[src/rtl/mips_pkg.sv]
// Core-wide shared definitions for the MIPS datapath: default widths, the
// hardwired-zero register index and the register-file clear state type.
package mips_pkg;

  localparam int DATA_W_DEF = 32;
  localparam int ADDR_W_DEF = 5;

  localparam int unsigned REG_ZERO = 0;

  typedef enum logic {
    CLEAR = 1'b0,
    READY = 1'b1
  } rf_state_e;

endpackage

[src/rtl/rf_scoreboard.sv]
// Busy-bit scoreboard: one pending-write bit per register, set by issue-time
// claims and cleared by retiring writes, with combinational lookup per read port.
module rf_scoreboard
  import mips_pkg::*;
#(
  parameter int ADDR_W = ADDR_W_DEF,
  parameter bit BYPASS = 1'b1
) (
  input  logic              clk,
  input  logic              reset,
  input  logic              active,
  input  logic [ADDR_W-1:0] a1,
  input  logic [ADDR_W-1:0] a2,
  input  logic [ADDR_W-1:0] a3,
  input  logic              we3,
  input  logic [ADDR_W-1:0] ca,
  input  logic              ce,
  output logic              busy1,
  output logic              busy2
);

  localparam int DEPTH = 2 ** ADDR_W;
  localparam logic [ADDR_W-1:0] ZERO_ADDR = ADDR_W'(REG_ZERO);

  logic [DEPTH-1:0] busy_q, busy_d;
  logic             retire, claim;
  logic             fwd1, fwd2;

  // NOTE: every signal written here gets a default first, so no path leaves it unassigned and no latch is inferred.
  always_comb begin
    retire = active && we3 && (a3 != ZERO_ADDR);
    claim  = active && ce && (ca != ZERO_ADDR);
    busy_d = busy_q;
    if (retire) busy_d[a3] = 1'b0;
    // Claim applied last: a newly issued producer outranks a same-cycle retire.
    if (claim) busy_d[ca] = 1'b1;
  end

  // NOTE: sequential state uses non-blocking assignment so every flop samples pre-edge values.
  always_ff @(posedge clk) begin
    if (reset) busy_q <= '0;
    else       busy_q <= busy_d;
  end

  function automatic logic busy_lookup(input logic [ADDR_W-1:0] addr,
                                       input logic              act,
                                       input logic              fwd,
                                       input logic [DEPTH-1:0]  vec);
    if (!act || addr == ZERO_ADDR) return 1'b0;
    if (fwd) return 1'b0;
    return vec[addr];
  endfunction

  always_comb begin
    fwd1  = BYPASS && we3 && (a3 == a1);
    fwd2  = BYPASS && we3 && (a3 == a2);
    busy1 = busy_lookup(a1, active, fwd1, busy_q);
    busy2 = busy_lookup(a2, active, fwd2, busy_q);
  end

endmodule

[src/rtl/reg_file_sb.sv]
// Architectural register file (2 read / 1 write, r0 hardwired to zero) with a
// post-reset sequential clear, optional write-first bypass and busy scoreboard.
module reg_file_sb
  import mips_pkg::*;
#(
  parameter int DATA_W = DATA_W_DEF,
  parameter int ADDR_W = ADDR_W_DEF,
  parameter bit BYPASS = 1'b1
) (
  input  logic              clk,
  input  logic              reset,
  output logic              ready,
  input  logic [ADDR_W-1:0] A1,
  input  logic [ADDR_W-1:0] A2,
  output logic [DATA_W-1:0] RD1,
  output logic [DATA_W-1:0] RD2,
  input  logic [ADDR_W-1:0] A3,
  input  logic [DATA_W-1:0] WD3,
  input  logic              WE3,
  input  logic [ADDR_W-1:0] CA,
  input  logic              CE,
  output logic              busy1,
  output logic              busy2
);

  localparam int DEPTH = 2 ** ADDR_W;
  localparam logic [ADDR_W-1:0] ZERO_ADDR = ADDR_W'(REG_ZERO);
  localparam logic [ADDR_W-1:0] LAST_IDX  = ADDR_W'(DEPTH - 1);

  rf_state_e         state_q, state_d;
  logic [ADDR_W-1:0] idx_q, idx_d;
  logic [DATA_W-1:0] mem_q [DEPTH];

  logic              mem_we;
  logic [ADDR_W-1:0] mem_waddr;
  logic [DATA_W-1:0] mem_wdata;
  logic              active;

  assign active = (state_q == READY);
  assign ready  = active;

  always_comb begin
    state_d   = state_q;
    idx_d     = idx_q;
    mem_we    = 1'b0;
    mem_waddr = A3;
    mem_wdata = WD3;
    case (state_q)
      CLEAR: begin
        mem_we    = 1'b1;
        mem_waddr = idx_q;
        mem_wdata = '0;
        idx_d     = idx_q + ADDR_W'(1);
        if (idx_q == LAST_IDX) state_d = READY;
      end
      READY: mem_we = WE3 && (A3 != ZERO_ADDR);
    endcase
  end

  always_ff @(posedge clk) begin
    if (reset) begin
      state_q <= CLEAR;
      idx_q   <= '0;
    end else begin
      state_q <= state_d;
      idx_q   <= idx_d;
    end
  end

  // NOTE: storage has no reset branch; the CLEAR walk zeroes it one entry per cycle instead.
  always_ff @(posedge clk) begin
    if (!reset && mem_we) mem_q[mem_waddr] <= mem_wdata;
  end

  function automatic logic [DATA_W-1:0] read_sel(input logic [ADDR_W-1:0] addr,
                                                 input logic              act,
                                                 input logic [DATA_W-1:0] stored);
    if (!act || addr == ZERO_ADDR) return '0;
    if (BYPASS && WE3 && A3 == addr) return WD3;
    return stored;
  endfunction

  always_comb begin
    RD1 = read_sel(A1, active, mem_q[A1]);
    RD2 = read_sel(A2, active, mem_q[A2]);
  end

  rf_scoreboard #(
    .ADDR_W(ADDR_W),
    .BYPASS(BYPASS)
  ) u_scoreboard (
    .clk   (clk),
    .reset (reset),
    .active(active),
    .a1    (A1),
    .a2    (A2),
    .a3    (A3),
    .we3   (WE3),
    .ca    (CA),
    .ce    (CE),
    .busy1 (busy1),
    .busy2 (busy2)
  );

endmodule

[config.mk]
export PLATFORM = asap7
export DESIGN_NAME = reg_file_sb
export DESIGN_NICKNAME = d
export VERILOG_FILES = /design/src/rtl/mips_pkg.sv /design/src/rtl/rf_scoreboard.sv /design/src/rtl/reg_file_sb.sv
export SDC_FILE = /design/constraint.sdc
export NUM_CORES = 1
export LEC_CHECK = 0
export ABC_AREA = 1
export BUFFER_PORTS_ARGS = -buffer_cell BUFx2_ASAP7_75t_R
export CORE_MARGIN = 1.2
export CORE_UTILIZATION = 37
export CORNER = TC
export CTS_BUF_LIST = BUFx4_ASAP7_75t_R BUFx8_ASAP7_75t_R
export CTS_CLUSTER_DIAMETER = 15
export CTS_CLUSTER_SIZE = 16
export DETAILED_ROUTE_END_ITERATION = 10
export PLACE_DENSITY_LB_ADDON = 0.15
export SYNTH_ARGS = -nofsm -noshare
export SYNTH_HDL_FRONTEND = slang
export SYNTH_HIERARCHICAL = 1
export SYNTH_MINIMUM_KEEP_SIZE = 0
export SYNTH_SLANG_ARGS = --single-unit
[constraint.sdc]
# times in ps, capacitances in fF
create_clock -name clk -period 435 [get_ports clk]
set_clock_uncertainty 15 [all_clocks]
set_input_delay 43.5 -clock clk [delete_from_list [all_inputs] [get_ports clk]]
set_output_delay 43.5 -clock clk [all_outputs]
set_load 5 [all_outputs]
# Yosys cells after proc, flatten, opt, wreduce, memory -nomap -nowiden
# Memories as Yosys holds them, arrays and structs flattened.
# Index checks and enable logic that the tools add are counted.
[totals]
n_memories = 1
latchBits = 0
ramBits = 1024
input_bits = 56
output_inout_bits = 67
wordCells = 75
register_bits = 38
romBits = 0
[classes]
div = 0
n_eq_ne = 3
bitwise = 4
shifts = 0
n_reduce_logical = 18
n_mux = 39
order_cmp = 6
add_sub_neg = 1
n_mul = 0
[memory_table]
columns = ["memory", "depth", "width", "read_ports", "rd_clocked_by_memory_dff", "wr", "line_no", "rtl"]
rows = [
  ["mem_q", 32, 32, 2, 0, 1, "reg_file_sb.sv:32", "logic [DATA_W-1:0] mem_q [DEPTH];"],
]
[ops]
columns = ["op", "count"]
rows = [
  ["2-to-1 mux 32 bit", 11],
  ["AND 32 bit", 1],
  ["NOT 32 bit", 1],
  ["bitwise OR 32 bit", 1],
  ["< comparator 5 x 6 -> 1 bit (second input constant)", 4],
  ["2-to-1 mux 1 bit", 22],
  ["binary-select mux 1 bit (select 5 bit)", 2],
  ["demux 1 bit (select 5 bit)", 2],
  ["equality test 5 bit", 2],
  ["greater-or-equal comparator 5 x 1 -> 1 bit (second input constant)", 2],
  ["logical AND 1 bit", 10],
  ["logical NOT 5 bit", 2],
  ["nonzero test 5 bit", 2],
  ["adder 5 x 1 -> 5 bit (second input constant)", 1],
  ["equality test 5 bit (second input constant)", 1],
  ["2-to-1 mux 5 bit", 1],
  ["logical NOT 1 bit", 2],
  ["logical OR 1 bit", 2],
  ["case mux 1 bit (2 select lines)", 1],
  ["NOT 1 bit", 1],
]

# Longest topological paths before layout
# Gate-level depths: netlist of run 1.
[logic_depth]
word_depth = 9
ltp_mapped = 11
mapped_depth_nobuf = 9

# Modules after synthesis
# Netlist of run 1, hierarchy kept.
[modules_own_cells]
columns = ["module", "seq_area_each_um2", "area_per_inst_um2", "n_inst", "cells_each"]
rows = [
  ["reg_file_sb", 300.348, 1012.858, 1, 8610],
  ["rf_scoreboard", 9.040, 41.086, 1, 366],
]

# Least setup slack after synthesis of run 1
# No wires, ideal clock.
[synth_timing]
kind = "input to output"
startpoint = "input A2[1]"
endpoint = "output RD2[2]"
n_path_buf = 3
arrival_time_ps = 296.4
cell_stages = 11
path_slack_ps = 80.1
t_required_ps = 376.5
cell_sequence = "BUFx2 INVx1 BUFx2 BUFx2 AOI21x1 OAI21x1 AOI21x1 AOI21x1 NAND2x1 NAND2x1 AOI21x1"
[synth_via]
elab_chain_len = 6
elab_cells_between_ends = 11
cone_classes = "eq/ne: 1; mux: 6; reduce/logical: 3; memory: 1"
[synth_lines]
columns = ["element", "line_no", "rtl"]
rows = [
  ["start: declaration", "reg_file_sb.sv:14", "input logic [ADDR_W-1:0] A2,"],
  ["parallel branches: the longest is 5 deep, another holds memory (32 x 32 bit)", "--", ""],
  ["2-to-1 mux 32 bit *", "reg_file_sb.sv:79", "if (BYPASS && WE3 && A3 == addr) return WD3;"],
  ["end: declaration", "reg_file_sb.sv:16", "output logic [DATA_W-1:0] RD2,"],
]
# Every way passes the cells marked *. The select of a mux whose other input is x is not followed.

# Worst setup path after layout of run 1
[layout_timing]
startpoint = "input A1[1]"
endpoint = "output RD1[16]"
[layout_via]
elab_chain_len = 6
elab_cells_between_ends = 11
cone_classes = "eq/ne: 1; mux: 6; reduce/logical: 3; memory: 1"
[layout_lines]
columns = ["element", "line_no", "rtl"]
rows = [
  ["start: declaration", "reg_file_sb.sv:13", "input logic [ADDR_W-1:0] A1,"],
  ["parallel branches: the longest is 5 deep, another holds memory (32 x 32 bit)", "--", ""],
  ["2-to-1 mux 32 bit *", "reg_file_sb.sv:79", ""],
  ["end: declaration", "reg_file_sb.sv:15", "output logic [DATA_W-1:0] RD1,"],
]
# Marks and branches as above.

==> results.md, run 1 <==
Place:
- The congestion estimate from routability-driven global placement came to 0.5926.
- The total of buffers placed on input and output ports is 122.
- The cell total after placement is 9,410.
- The estimated wirelength of the detail-placed design is 23.22 mm.
- Prior to clock tree synthesis, the placed netlist has a worst setup slack of 5.120 ps.
- The placement-stage cell area is 1085 um^2.

Final layout:
- Relative to the synthesized area, the layout overhead comes to 5.762%.
- The share of the core filled with cells is 39.32%.
- The net count of the finished layout is 9,086.
- The non-filler instance count after layout is 9,631.
- The cell area after layout is 1115 um^2.
- The number of diodes added for antenna fixing is 0.
- The share of cells above drive strength 1 is 20.40%.

Floorplan:
- The starting density of the core is 37.18%.
- The die covers 3110 um^2.
- The die is 55.77 um tall.
- The floorplan row count is 197.
- The area of the core is 2835 um^2.
- The count of boundary I/O pins is 123.
- The width of the chip is 55.77 um.

Synth:
- The synthesized netlist devotes 41.73% of its cell area to compound gates.
- For this run, asynchronously set or reset flops after synthesis account for 0%.
- The simple-gate area share of the yosys netlist is 19.27%.
- Summed over all instances, the cell type with the most area after synthesis is DFFHQNx1_ASAP7_75t_R.
- Yosys instantiated no cell more often than NAND2x1_ASAP7_75t_R.
- The share of the Yosys chip area taken by registers is 29.36%.
- The most used flip-flop cell after synthesis is DFFHQNx1_ASAP7_75t_R.
- The adder and majority cell fraction of the synthesized area is 0%.
- The post-synthesis cell type count is 32.
- During synthesis, Yosys emitted a total of 33 warnings.
- By area, the combinational part of the netlist is dominated by compound AO/OA/AOI/OAI gates.
- After synthesis, the mean cell area works out to 0.1174 um^2.
- The post-synthesis cell count is 8,976.
- The post-synth net total is 9,032.
- The synthesized area is 1054 um^2.
- The commonest cells after synthesis are 1,552 x NAND2x1_ASAP7_75t_R, 1,478 x OAI21x1_ASAP7_75t_R, 1,389 x AOI21x1_ASAP7_75t_R.
- Sorting the synthesized cells by area gives the leading types as DFFHQNx1_ASAP7_75t_R 29%, OAI21x1_ASAP7_75t_R 16%, AOI21x1_ASAP7_75t_R 15%.
- The xor/xnor share of the synthesized area is 0.3043%.
- The area share of the leading cell type in the synthesized netlist is 29.36%.
- Synthesis inferred 1,061 register bits.

Hold path:
- The number of stages on the worst hold path is 5.
- The class of the worst hold path is in -> reg.

Critical path:
- The capture point of the critical path is RD1[16].
- The critical path is of the in -> out type.
- The top fanout value on the critical path is 27.
- The worst setup path is captured at an output pin.
- In this run the critical register-to-register path is captured at mem_q[13][24].
- The reg2reg setup slack is 6 ps.
- The critical path starts at A1[1].
- The worst setup path is launched from an input pin.
- The data arrival time of the critical path is 385 ps.
- The number of cells on the worst reg-to-reg path is 10.
- At the worst endpoint, the required time is 377 ps.
- In this run the critical register-to-register path is launched from ready.

Drt:
- For this run, design rule violations remaining after detail routing come to 0.
- The wire length reported by the detailed router is 35.99 mm.
- The number of design-rule violations left by the first detailed-router iteration is 1,028.
- The total number of vias is 83,770.
- After detailed routing, the average wire length per cell comes to 3.736 um.
- The number of nets still failing antenna checks after routing is 0.
- The average via count per standard cell is 8.698.
- The first detailed-routing pass took 4 iterations.

STA:
- For the pin with the worst max-slew slack, the measured transition is 233.8 ps.
- The final setup violation count is 8.
- After layout, the worst setup slack is -8.950 ps.
- Setup repair after global routing could not meet its margin everywhere.
- The final cycle utilization of the critical path is 102.1%.
- The worst pin sits at a relative slew slack of 26.92%.
- The number of slew-limit violations in the final report is 0.
- The final critical-path required period is 443.9 ps.
- The maximum clock frequency is 2.253 GHz.
- The final hold violation count is 0.

GRT:
- Across every metal layer, demand over resource in global routing totals 13.41%.
- The via count of the first global-routing pass is 70,400.
- The total congestion overflow is 0.
- The first global-routing pass estimated 49.37 mm of wire.
- Entering global routing, the biggest net connects 88 pins.

Power:
- The cell leakage power is 1020 nW.
- The maximum resistive drop on vdd is 2.379 mV.
- The power density relative to cell area is 5456 nW/um^2.
- The total power is 6.082 mW.

Status:
- The checks that failed: setup timing.
- The flow ran to the end, but the final reports show violations.

Clock network:
- Clock latency on the worst-skew pair, taken at its later pin, is 106 ps.
- The H-tree was split into 3 levels.
- Counting the buffers created by CTS gives 76.
- The clock sink total is 1,061.
- TritonCTS built the clock tree.
- The clock passes through at most 3 buffers.
- Clock-pin slew was measured on the worst setup and hold paths at 21 ps.
- The library cell used as clock root buffer is BUFx8_ASAP7_75t_R.

Run:
- The max capacitance violation total is 0.
cell families after synthesis:
| group | after synthesis |
|---|---|
| flip-flops | 1061 |
| AO/OA/AOI/OAI | 3957 |
| AND/OR/NAND/NOR | 2304 |
| XOR/XNOR | 20 |
| buffers and inverters | 1634 |
power breakdown:
group / switching [mW] / internal, mW
Combinational: 0.855 / 0.517
Clock: 0.994 / 0.625
Sequential: 0.0798 / 3.01
worst min path at each step:
stage | start | endpoint | slack [ps]
2_1_floorplan | reset | idx_q[2] | 38
3_3_place_gp | idx_q[2] | idx_q[2] | 45
3_5_place_dp | idx_q[2] | idx_q[2] | 45
4_1_cts | WD3[6] | mem_q[4][6] | 0.7
5_1_grt | WD3[5] | mem_q[12][5] | 9
6_report | WD3[5] | mem_q[12][5] | 23
through the flow:
stage          TNS [ps]  hold slack (ps)
6_report         -40.97            23.10
5_1_grt          -31.68            9.394
4_1_cts          -13.79           0.6771
3_5_place_dp          0            45.43
3_3_place_gp     -3.569            45.28
2_1_floorplan         0            37.73
flip-flops by register name, indices dropped and copies added, names as in the netlist:
register and count:
mem_q 1024, u_scoreboard/busy_q 31, idx_q 5, ready 1
area by class of cell:
type	instances	area [um^2]
clock inverters	8	0.7582
well taps	593	17.29
fillers	13980	1720
repair buffers	783	88.63
clock buffers	78	13.65
inverters	827	37.09
multi-input cells	6281	647.9
flip-flops and latches	1061	309.4
critical path, stage by stage:
cell and delay, ps:
BUFx8_ASAP7_75t_R 25, INVx8_ASAP7_75t_R 18, BUFx10_ASAP7_75t_R 31, BUFx3_ASAP7_75t_R 45, AOI21x1_ASAP7_75t_R 17, OAI21x1_ASAP7_75t_R 16
AOI21x1_ASAP7_75t_R 16, AOI21x1_ASAP7_75t_R 14, NAND2x1_ASAP7_75t_R 28, NAND2x1_ASAP7_75t_R 22, AOI21x1_ASAP7_75t_R 16, BUFx2_ASAP7_75t_R 31
what timing repair did:
item / 4_1_cts / 5_1_grt
pin swaps: 2 / 21
hold buffers: 105 / 0
gates resized for setup: 28 / 56
endpoints found under the setup margin: 48 / 78
hold endpoints to repair: 473 / 0
setup buffers: 4 / 17
cloned: 2 / 7
cell usage in the layout, fill, tap and decap left out, types with 6 or more instances in the layout:
cell | Yosys | layout
AOI211x1_ASAP7_75t_R | 9 | 9
AOI21x1_ASAP7_75t_R | 1389 | 1389
BUFx24_ASAP7_75t_R | 0 | 12
BUFx10_ASAP7_75t_R | 0 | 31
AND2x2_ASAP7_75t_R | 243 | 243
XNOR2x2_ASAP7_75t_R | 20 | 20
BUFx6f_ASAP7_75t_R | 3 | 211
BUFx8_ASAP7_75t_R | 0 | 82
DFFHQNx1_ASAP7_75t_R | 1061 | 1061
NAND2x1_ASAP7_75t_R | 1552 | 1529
AND3x1_ASAP7_75t_R | 44 | 41
INVx3_ASAP7_75t_R | 4 | 8
NAND2x2_ASAP7_75t_R | 17 | 40
AO21x1_ASAP7_75t_R | 449 | 448
BUFx2_ASAP7_75t_R | 660 | 202
BUFx16f_ASAP7_75t_R | 0 | 6
NOR2x2_ASAP7_75t_R | 3 | 6
NOR2x1_ASAP7_75t_R | 426 | 423
INVx1_ASAP7_75t_R | 815 | 799
BUFx12f_ASAP7_75t_R | 0 | 6
INVx4_ASAP7_75t_R | 1 | 13
OA21x2_ASAP7_75t_R | 631 | 631
OAI21x1_ASAP7_75t_R | 1478 | 1478
INVx2_ASAP7_75t_R | 7 | 10
BUFx3_ASAP7_75t_R | 106 | 304
OR3x1_ASAP7_75t_R | 10 | 10
routing by layer:
layer | vias to the layer above | routed length [um] | GRT usage, % | part of all wire [%]
M7 | - | 17 | 0.05669 | 0.047
M6 | 6 | 5 | 0.001969 | 0.014
M5 | 12 | 771 | 2.066 | 2.1
M4 | 502 | 3448 | 2.806 | 9.6
M3 | 5369 | 17680 | 27.90 | 49
M2 | 48440 | 14060 | 32.14 | 39
M1 | 29440 | - | - | -
No activity file was read; power rests on OpenSTA's default activity.
==> inputs of run 2 (changes only) <==
==> constraint.sdc (replaced) <==
# times in ps, capacitances in fF
create_clock -name clk -period 435 [get_ports clk]
set_clock_uncertainty 15 [all_clocks]
set_input_delay 87 -clock clk [delete_from_list [all_inputs] [get_ports clk]]
set_output_delay 87 -clock clk [all_outputs]
set_load 5 [all_outputs]
==> run 2 against run 1 <==
  * The flow still finishes with violations (setup timing)
  * Global-route usage grew 0.54 points
  * Clock-buffer cell count grew 1
  * Die area is the same
  * Sequential power is essentially flat
  * Via count grew 3.3%
  * Non-clock buffer count grew 298
  * Critical path depth is the same
  * Total power grew 2.9%
  * Setup slack lost 42 ps
  * Critical endpoint is now RD2[5]
  * Largest cell class unchanged
  * Largest power group unchanged
==> results.md, run 2 (synthesis results as in run 1) <==
Status:
- Status: finished, violations left (unchanged).
- Violations in the final reports: setup timing (unchanged).

Clock network:
- The clock-pin slew reported for the worst setup and hold paths after clock tree synthesis came to 19 ps (was 21 ps).
- The source-to-sink clock delay at the later pin of the worst-skew pair came to 107 ps (was 106 ps).
- The CTS tree is done (unchanged).
- The clock sink total came to 1,061 (unchanged).
- The library cell used as clock root buffer is BUFx8_ASAP7_75t_R (unchanged).
- The buffer depth of the longest clock path is 3 (unchanged).
- The total CTS buffers is 76 (unchanged).
- The count of H-tree levels built during CTS is 3 (unchanged).

Critical path:
- The reg2reg setup slack is 5 ps (was 6 ps).
- The top fanout value on the critical path is 31 (was 27).
- The data arrival time of the critical path was 384 ps (was 385 ps).
- The kind of launch point of the worst setup path is an input pin (unchanged).
- The critical path class is in -> out (unchanged).
- The critical path capture point type is an output pin (unchanged).
- The endpoint required time on the critical path is 333 ps (was 377 ps).

STA:
- The number of slew-limit violations in the final report was 0 (unchanged).
- The final critical-path required period is 485.8 ps (was 443.9 ps).
- The final setup violation count came to 66 (was 8).
- The total negative setup slack is -2306 ps (was -40.97 ps).
- RSZ-0062 raised after global routing: yes (unchanged).
- The headroom to the max-slew limit was 49.95% (was 26.92%).
- The final cycle utilization of the critical path is 111.7% (was 102.1%).
- The post-route worst hold slack is 23.58 ps (was 23.10 ps).
- The maximum clock frequency is 2.058 GHz (was 2.253 GHz).
- The final hold violation count was 0 (unchanged).
- The transition at the pin with the smallest max-transition slack is 160.1 ps (was 233.8 ps).
- The worst-case setup margin in the final layout was -50.85 ps (was -8.950 ps).

Power:
- The power density relative to cell area is 5303 nW/um^2 (was 5456 nW/um^2).
- The maximum resistive drop on vdd is 2.404 mV (was 2.379 mV).
- The total net switching power came to 1.980 mW (was 1.929 mW).
- The cell leakage power is 1142 nW (was 1020 nW).
- The logic gate share of total power is 24.7% (was 22.6%).
- The proportion of power drawn by the clock network is 25.9% (was 26.6%).
- The part of the total power dissipated in sequential elements is 49.4% (was 50.8%).
- The switching power as a share of total power came to 31.64% (was 31.72%).
- The internal power was 4.278 mW (was 4.152 mW).

GRT:
- The total congestion overflow was 0 (unchanged).
- The via count of the first global-routing pass is 71,620 (was 70,400).
- The wire length of the first global-routing pass was 50.99 mm (was 49.37 mm).
- The overall fraction of global-route tracks in use was 13.96% (was 13.41%).
- The maximum number of pins on one net before global-route repair was 48 (was 88).

Floorplan:
- The width of the chip came to 55.77 um (unchanged).
- The floorplan row count is 197 (unchanged).
- The count of boundary I/O pins came to 123 (unchanged).
- The die height was 55.77 um (unchanged).
- The full die area is 3110 um^2 (unchanged).
- The starting density of the core is 37.18% (unchanged).
- The area of the core came to 2835 um^2 (unchanged).

Final layout:
- The flip-flop count of the largest register, all copies and words added is 1,024 (unchanged).
- The most common cell after layout, fill and taps aside is NAND2x1_ASAP7_75t_R (unchanged).
- Largest regs: mem_q: 1024 flops, u_scoreboard/busy_q: 31 flops, idx_q: 5 flops (unchanged).
- The synthesis-to-finish area growth is 11.99% (was 5.762%).
- The number of diodes added for antenna fixing is 0 (unchanged).
- The total of fill cells in the finished design is 14,240 (was 13,980).
- The layout net count is 9,384 (was 9,086).
- The share of cells above drive strength 1 is 23.72% (was 20.40%).
- Leading cell types in the layout, fill and taps excluded: 1,501 x NAND2x1_ASAP7_75t_R, 1,478 x OAI21x1_ASAP7_75t_R, 1,389 x AOI21x1_ASAP7_75t_R, 1,061 x DFFHQNx1_ASAP7_75t_R, 757 x INVx1_ASAP7_75t_R (was 1,529 x NAND2x1_ASAP7_75t_R, 1,478 x OAI21x1_ASAP7_75t_R, 1,389 x AOI21x1_ASAP7_75t_R, 1,061 x DFFHQNx1_ASAP7_75t_R, 799 x INVx1_ASAP7_75t_R).
- The register with the most flip-flops is mem_q (unchanged).

Drt:
- The total number of vias is 86,520 (was 83,770).
- The total M4 wirelength after detailed routing is 3.358 mm (was 3.448 mm).
- The routed wirelength normalized by instance count is 3.819 um (was 3.736 um).
- The number of DRC violations after detailed routing is 0 (unchanged).
- The wire length reported by the detailed router is 37.91 mm (was 35.99 mm).
- The routed length on M2 is 14.65 mm (was 14.06 mm).
- The average via count per standard cell is 8.715 (was 8.698).
- The first-pass iteration count of the detailed router is 7 (was 4).
- The detailed-routed wire length on M3 is 19.01 mm (was 17.68 mm).
- The number of nets still failing antenna checks after routing was 0 (unchanged).
- The number of design-rule violations left by the first detailed-router iteration was 944 (was 1,028).

Place:
- The placement-stage worst setup slack is -49.34 ps (was 5.120 ps).
- The total of buffers placed on input and output ports is 122 (unchanged).
- The final weighted congestion in routability-driven placement is 0.5975 (was 0.5926).
- The estimated wirelength of the detail-placed design is 25.16 mm (was 23.22 mm).

Hold path:
- The class of the worst hold path is in -> reg (unchanged).

Run:
- The max capacitance violation total is 0 (unchanged).
run 2: changes by cell type in the layout (fill, tap and decap cells not counted), moves of 27 or more:
cell / previous run / this run
INVx2_ASAP7_75t_R: 10 / 50
NAND2x2_ASAP7_75t_R: 40 / 68
BUFx4f_ASAP7_75t_R: 4 / 31
BUFx3_ASAP7_75t_R: 304 / 457
BUFx6f_ASAP7_75t_R: 211 / 330
NAND2x1_ASAP7_75t_R: 1529 / 1501
BUFx2_ASAP7_75t_R: 202 / 54
INVx1_ASAP7_75t_R: 799 / 757
BUFx12f_ASAP7_75t_R: 6 / 140
run 2: repair_timing:
action,in CTS,in global routing
endpoints found under the hold margin,15,0
hold buffers,7,0
gates cloned,42,30
endpoints found under the setup margin,66,432
setup buffers,80,49
pin swaps,148,156
gates resized for setup,411,202
run 2: worst paths after layout:
path / endpoint / cells after the start / from
worst max-delay path: RD2[5] / 12 / A2[0]
worst min-delay path: u_scoreboard/busy_q[29] / 4 / CA[3]
worst max register to register: mem_q[25][27] / 11 / ready
worst min register to register: mem_q[11][28] / 3 / mem_q[11][28]
run 2: power by group through the flow:
stage | registers, mW | logic (mW) | clock network (mW)
6_report | 3.09 | 1.55 | 1.62
5_1_grt | 3.09 | 1.59 | 1.70
4_1_cts | 3.09 | 1.49 | 1.62
3_5_place_dp | 3.21 | 1.39 | 0
3_3_place_gp | 3.21 | 1.39 | 0
2_1_floorplan | 3.20 | 1.06 | 0
run 2: critical path, cell delays in order:
cell                 delay [ps]
BUFx12f_ASAP7_75t_R          14
BUFx6f_ASAP7_75t_R           32
BUFx12f_ASAP7_75t_R          20
BUFx24_ASAP7_75t_R           32
NAND2x2_ASAP7_75t_R          20
AOI21x1_ASAP7_75t_R          14
AOI21x1_ASAP7_75t_R          16
AOI21x1_ASAP7_75t_R          16
NAND2x1_ASAP7_75t_R          19
NAND2x1_ASAP7_75t_R          16
AOI21x1_ASAP7_75t_R          25
BUFx3_ASAP7_75t_R            31
run 2: layout make-up:
type	count	area, um^2	share of cell area [%]
multi-input cells	6281	650.1	55.08
flip-flops and latches	1061	309.4	26.21
repair buffers	1081	150.9	12.78
inverters	827	38.13	3.230
well taps	593	17.29	1.465
clock buffers	79	13.82	1.171
clock inverters	6	0.6998	0.05929
run 2: metal layers:
metal / GRT usage, % / up-vias / part of all wire [%]
M1: - / 30040 / -
M2: 32.97 / 50360 / 39
M3: 29.77 / 5568 / 50
M4: 2.423 / 552 / 8.9
M5: 2.212 / 4 / 2.4
M6: 0 / 2 / 0
M7: 0 / - / 0
run 2: metrics by stage:
stage / area [um^2] / power (mW) / util, % / std cells
2_1_floorplan: 1054 / 4.260 / - / 8976
3_3_place_gp: 1116 / 4.593 / 39.35 / 9642
3_5_place_dp: 1116 / 4.598 / 39.35 / 9642
4_1_cts: 1162 / 6.203 / 40.98 / 9856
5_1_grt: 1180 / 6.390 / 41.64 / 9928
6_report: 1180 / 6.259 / 41.64 / 9928
==> inputs of run 3 (changes only) <==
--- a/config.mk
+++ b/config.mk
@@ -7,6 +7,7 @@
 export LEC_CHECK = 0
 export ABC_AREA = 1
 export BUFFER_PORTS_ARGS = -buffer_cell BUFx2_ASAP7_75t_R
+export CORE_ASPECT_RATIO = 0.7
 export CORE_MARGIN = 1.2
 export CORE_UTILIZATION = 37
 export CORNER = TC
@@ -14,6 +15,7 @@
 export CTS_CLUSTER_DIAMETER = 15
 export CTS_CLUSTER_SIZE = 16
 export DETAILED_ROUTE_END_ITERATION = 10
+export HOLD_SLACK_MARGIN = 12.0
 export PLACE_DENSITY_LB_ADDON = 0.15
 export SYNTH_ARGS = -nofsm -noshare
 export SYNTH_HDL_FRONTEND = slang
==> run 3 against run 2 <==
  * Design area rose by 0.31%
  * Fmax grew 1.8%
  * Clock power hardly changed
  * Setup slack improved by 8.7 ps
  * The run still ends with setup timing unresolved
  * Largest power group unchanged
  * Combinational power about the same
==> results.md, run 3 (synthesis results as in run 1) <==
Final layout:
- The share of the core filled with cells is 41.96% (was 41.64%).
- The non-filler instance count after layout is 9,913 (was 9,928).
- The register with the most flip-flops is mem_q (unchanged).
- The total of fill cells in the finished design is 13,950 (was 14,240).
- The synthesis-to-finish area growth is 12.33% (was 11.99%).
- The layout net count is 9,470 (was 9,384).
- The number of diodes added for antenna fixing was 0 (unchanged).
- The share of cells above drive strength 1 came to 24.31% (was 23.72%).
- Leading cell types in the layout, fill and taps excluded: 1,495 x NAND2x1_ASAP7_75t_R, 1,478 x OAI21x1_ASAP7_75t_R, 1,390 x AOI21x1_ASAP7_75t_R, 1,060 x DFFHQNx1_ASAP7_75t_R, 771 x INVx1_ASAP7_75t_R (was 1,501 x NAND2x1_ASAP7_75t_R, 1,478 x OAI21x1_ASAP7_75t_R, 1,389 x AOI21x1_ASAP7_75t_R, 1,061 x DFFHQNx1_ASAP7_75t_R, 757 x INVx1_ASAP7_75t_R).
- The flip-flop count of the largest register, all copies and words added came to 1,024 (unchanged).
- The most common cell after layout, fill and taps aside is NAND2x1_ASAP7_75t_R (unchanged).
- Largest regs: mem_q: 1024 flops, u_scoreboard/busy_q: 31 flops, idx_q: 5 flops (unchanged).
- The area of combinational cells with multiple inputs is 650.4 um^2 (was 650.1 um^2).
- The storage element area is 309.4 um^2 (about the same).

Place:
- The cell total after placement was 9,614 (was 9,642).
- The final weighted congestion in routability-driven placement is 0.5999 (was 0.5975).
- The estimated wirelength of the detail-placed design is 25.83 mm (was 25.16 mm).
- The total of buffers placed on input and output ports is 122 (unchanged).

Drt:
- The number of nets still failing antenna checks after routing is 0 (unchanged).
- The number of DRC violations after detailed routing is 0 (unchanged).
- The first-pass iteration count of the detailed router is 5 (was 7).
- The routed wirelength normalized by instance count came to 3.904 um (was 3.819 um).
- The number of design-rule violations left by the first detailed-router iteration came to 1,084 (was 944).
- The wire length reported by the detailed router is 38.70 mm (was 37.91 mm).
- The total number of vias came to 87,700 (was 86,520).
- The average via count per standard cell came to 8.847 (was 8.715).

Status:
- Violations in the final reports: setup timing (unchanged).
- Status: finished, violations left (unchanged).

Power:
- The power density relative to cell area is 5290 nW/um^2 (was 5303 nW/um^2).
- The total power is 6.263 mW (was 6.259 mW).
- The maximum resistive drop on vdd was 2.142 mV (was 2.404 mV).
- The logic gate share of total power came to 24.4% (was 24.7%).
- The part of the total power dissipated in sequential elements came to 49.4% (about the same).
- The switching power as a share of total power came to 31.68% (was 31.64%).
- The internal power is 4.278 mW (about the same).
- The total net switching power is 1.984 mW (was 1.980 mW).
- The cell leakage power is 1163 nW (was 1142 nW).
- The proportion of power drawn by the clock network is 26.2% (was 25.9%).

Critical path:
- The highest-delay cell along the critical path was BUFx6f_ASAP7_75t_R (was BUFx24_ASAP7_75t_R).
- Crit-path cells: BUFx12f > BUFx6f > BUFx12f > BUFx6f > NAND2x1 > AO21x1 > OAI21x1 > NAND2x1 > NAND2x1 > AOI21x1 > BUFx2 (was BUFx12f > BUFx6f > BUFx12f > BUFx24 > NAND2x2 > AOI21x1 > AOI21x1 > AOI21x1 > NAND2x1 > NAND2x1 > AOI21x1 > BUFx3).
- The data arrival time of the critical path is 375 ps (was 384 ps).
- The delay of the slowest critical-path stage is 36 ps (was 32 ps).
- The most frequent cell on the critical path is NAND2x1_ASAP7_75t_R (was AOI21x1_ASAP7_75t_R).
- The top fanout value on the critical path was 37 (was 31).
- The endpoint required time on the critical path is 333 ps (about the same).
- The family of cells with the greatest summed delay on the critical path is buffers and inverters (unchanged).
- The reg2reg setup slack is -19 ps (was 5 ps).
- The kind of launch point of the worst setup path is an input pin (unchanged).
- The buffers plus inverters on the worst setup path is 5 (unchanged).
- The critical path class is in -> out (unchanged).
- The critical path capture point type is an output pin (unchanged).

Floorplan:
- The width of the chip is 66.19 um (was 55.77 um).
- The die height is 47.05 um (was 55.77 um).
- The starting density of the core is 37.35% (was 37.18%).
- The area of the core was 2822 um^2 (was 2835 um^2).
- The count of boundary I/O pins is 123 (unchanged).
- The full die area is 3114 um^2 (was 3110 um^2).
- The floorplan row count is 164 (was 197).

STA:
- The final hold violation count is 0 (unchanged).
- The number of slew-limit violations in the final report is 0 (unchanged).
- The final setup violation count came to 115 (was 66).
- The worst-case setup margin in the final layout came to -42.18 ps (was -50.85 ps).
- RSZ-0062 raised after global routing: yes (unchanged).
- The transition at the pin with the smallest max-transition slack was 182.3 ps (was 160.1 ps).
- The final critical-path required period is 477.2 ps (was 485.8 ps).
- The headroom to the max-slew limit is 43.02% (was 49.95%).
- The maximum clock frequency is 2.096 GHz (was 2.058 GHz).
- The final cycle utilization of the critical path is 109.7% (was 111.7%).

Clock network:
- The library cell used as clock root buffer is BUFx8_ASAP7_75t_R (unchanged).
- The clock sink total is 1,061 (unchanged).
- The count of H-tree levels built during CTS is 3 (unchanged).
- The buffer depth of the longest clock path is 3 (unchanged).
- The total CTS buffers came to 76 (unchanged).
- The CTS tree is done (unchanged).
- The clock-pin slew reported for the worst setup and hold paths after clock tree synthesis is 21 ps (was 19 ps).
- The source-to-sink clock delay at the later pin of the worst-skew pair is 107 ps (about the same).

GRT:
- The maximum number of pins on one net before global-route repair came to 55 (was 48).
- The total congestion overflow was 0 (unchanged).
- The wire length of the first global-routing pass is 51.72 mm (was 50.99 mm).
- The overall fraction of global-route tracks in use came to 14.10% (was 13.96%).
- The via count of the first global-routing pass is 71,170 (was 71,620).

Hold path:
- The class of the worst hold path is in -> reg (unchanged).

Run:
- The max capacitance violation total is 0 (unchanged).
-- run 3: cell types whose count changed in the layout (fill, tap and decap cells not counted), sizes merged --
| cell | before | now |
|---|---|---|
| INV | 832 | 829 |
| AOI21 | 1389 | 1390 |
| BUF | 1160 | 1247 |
| CKINVDC | 1 | 0 |
-- run 3: path summary, 6_finish.rpt --
| path | cells after the start | endpoint | startpoint |
|---|---|---|---|
| worst max-delay path | 11 | RD1[28] | A1[0] |
| worst min-delay path | 6 | idx_q[4] | reset |
| worst min register to register | 1 | idx_q[4] | idx_q[4] |
| worst max register to register | 14 | mem_q[21][22] | ready |
-- run 3: routing by layer --
layer	global-route usage [%]	wire length (um)	vias to the layer above	part of all wire (%)
M1	-	-	30210	-
M2	36.25	15990	50590	41
M3	26.65	17320	6413	45
M4	3.772	4559	491	12
M5	1.990	829	4	2.1
M6	0	0	2	0
M7	0	0	-	0
-- run 3: what timing repair did --
| action | CTS | global route |
|---|---|---|
| gates resized for setup | 262 | 256 |
| hold endpoints to repair | 27 | 0 |
| pin swaps | 61 | 100 |
| setup buffers | 62 | 97 |
| endpoints found under the setup margin | 67 | 943 |
| hold buffers | 14 | 0 |
| cloned | 27 | 23 |
-- run 3: cell type report --
type	instances	share of cell area (%)
well taps	494	1.217
multi-input cells	6282	54.93
repair buffers	1166	13.31
flip-flops and latches	1061	26.13
inverters	827	3.198
clock inverters	2	0.01601
clock buffers	81	1.197
-- run 3: worst reg2reg max path: cells and delay by family, from the launching register on --
| family | cells | stage delay [ps] |
|---|---|---|
| simple gates | 3 | 55 |
| buf+inv | 8 | 163 |
| flops | 1 | 66 |
| compound gates | 3 | 135 |
-- run 3: power groups by stage --
stage	Combinational (mW)	Sequential, mW	Clock [mW]
6_report	1.53	3.09	1.64
5_1_grt	1.58	3.09	1.72
4_1_cts	1.46	3.09	1.64
3_5_place_dp	1.40	3.21	0
3_3_place_gp	1.40	3.21	0
2_1_floorplan	1.06	3.20	0
-- run 3: metrics by stage --
step / hold slack, ps / setup slack [ps] / TNS (ps) / cell area (um^2)
2_1_floorplan: 41.54 / 2.495 / 0 / 1054
3_3_place_gp: 44.07 / -45.22 / -2227 / 1121
3_5_place_dp: 44.06 / -46.56 / -2212 / 1121
4_1_cts: 15.74 / -40.35 / -6332 / 1158
5_1_grt: 23.12 / -49.44 / -3011 / 1184
6_report: 33.94 / -42.18 / -2324 / 1184
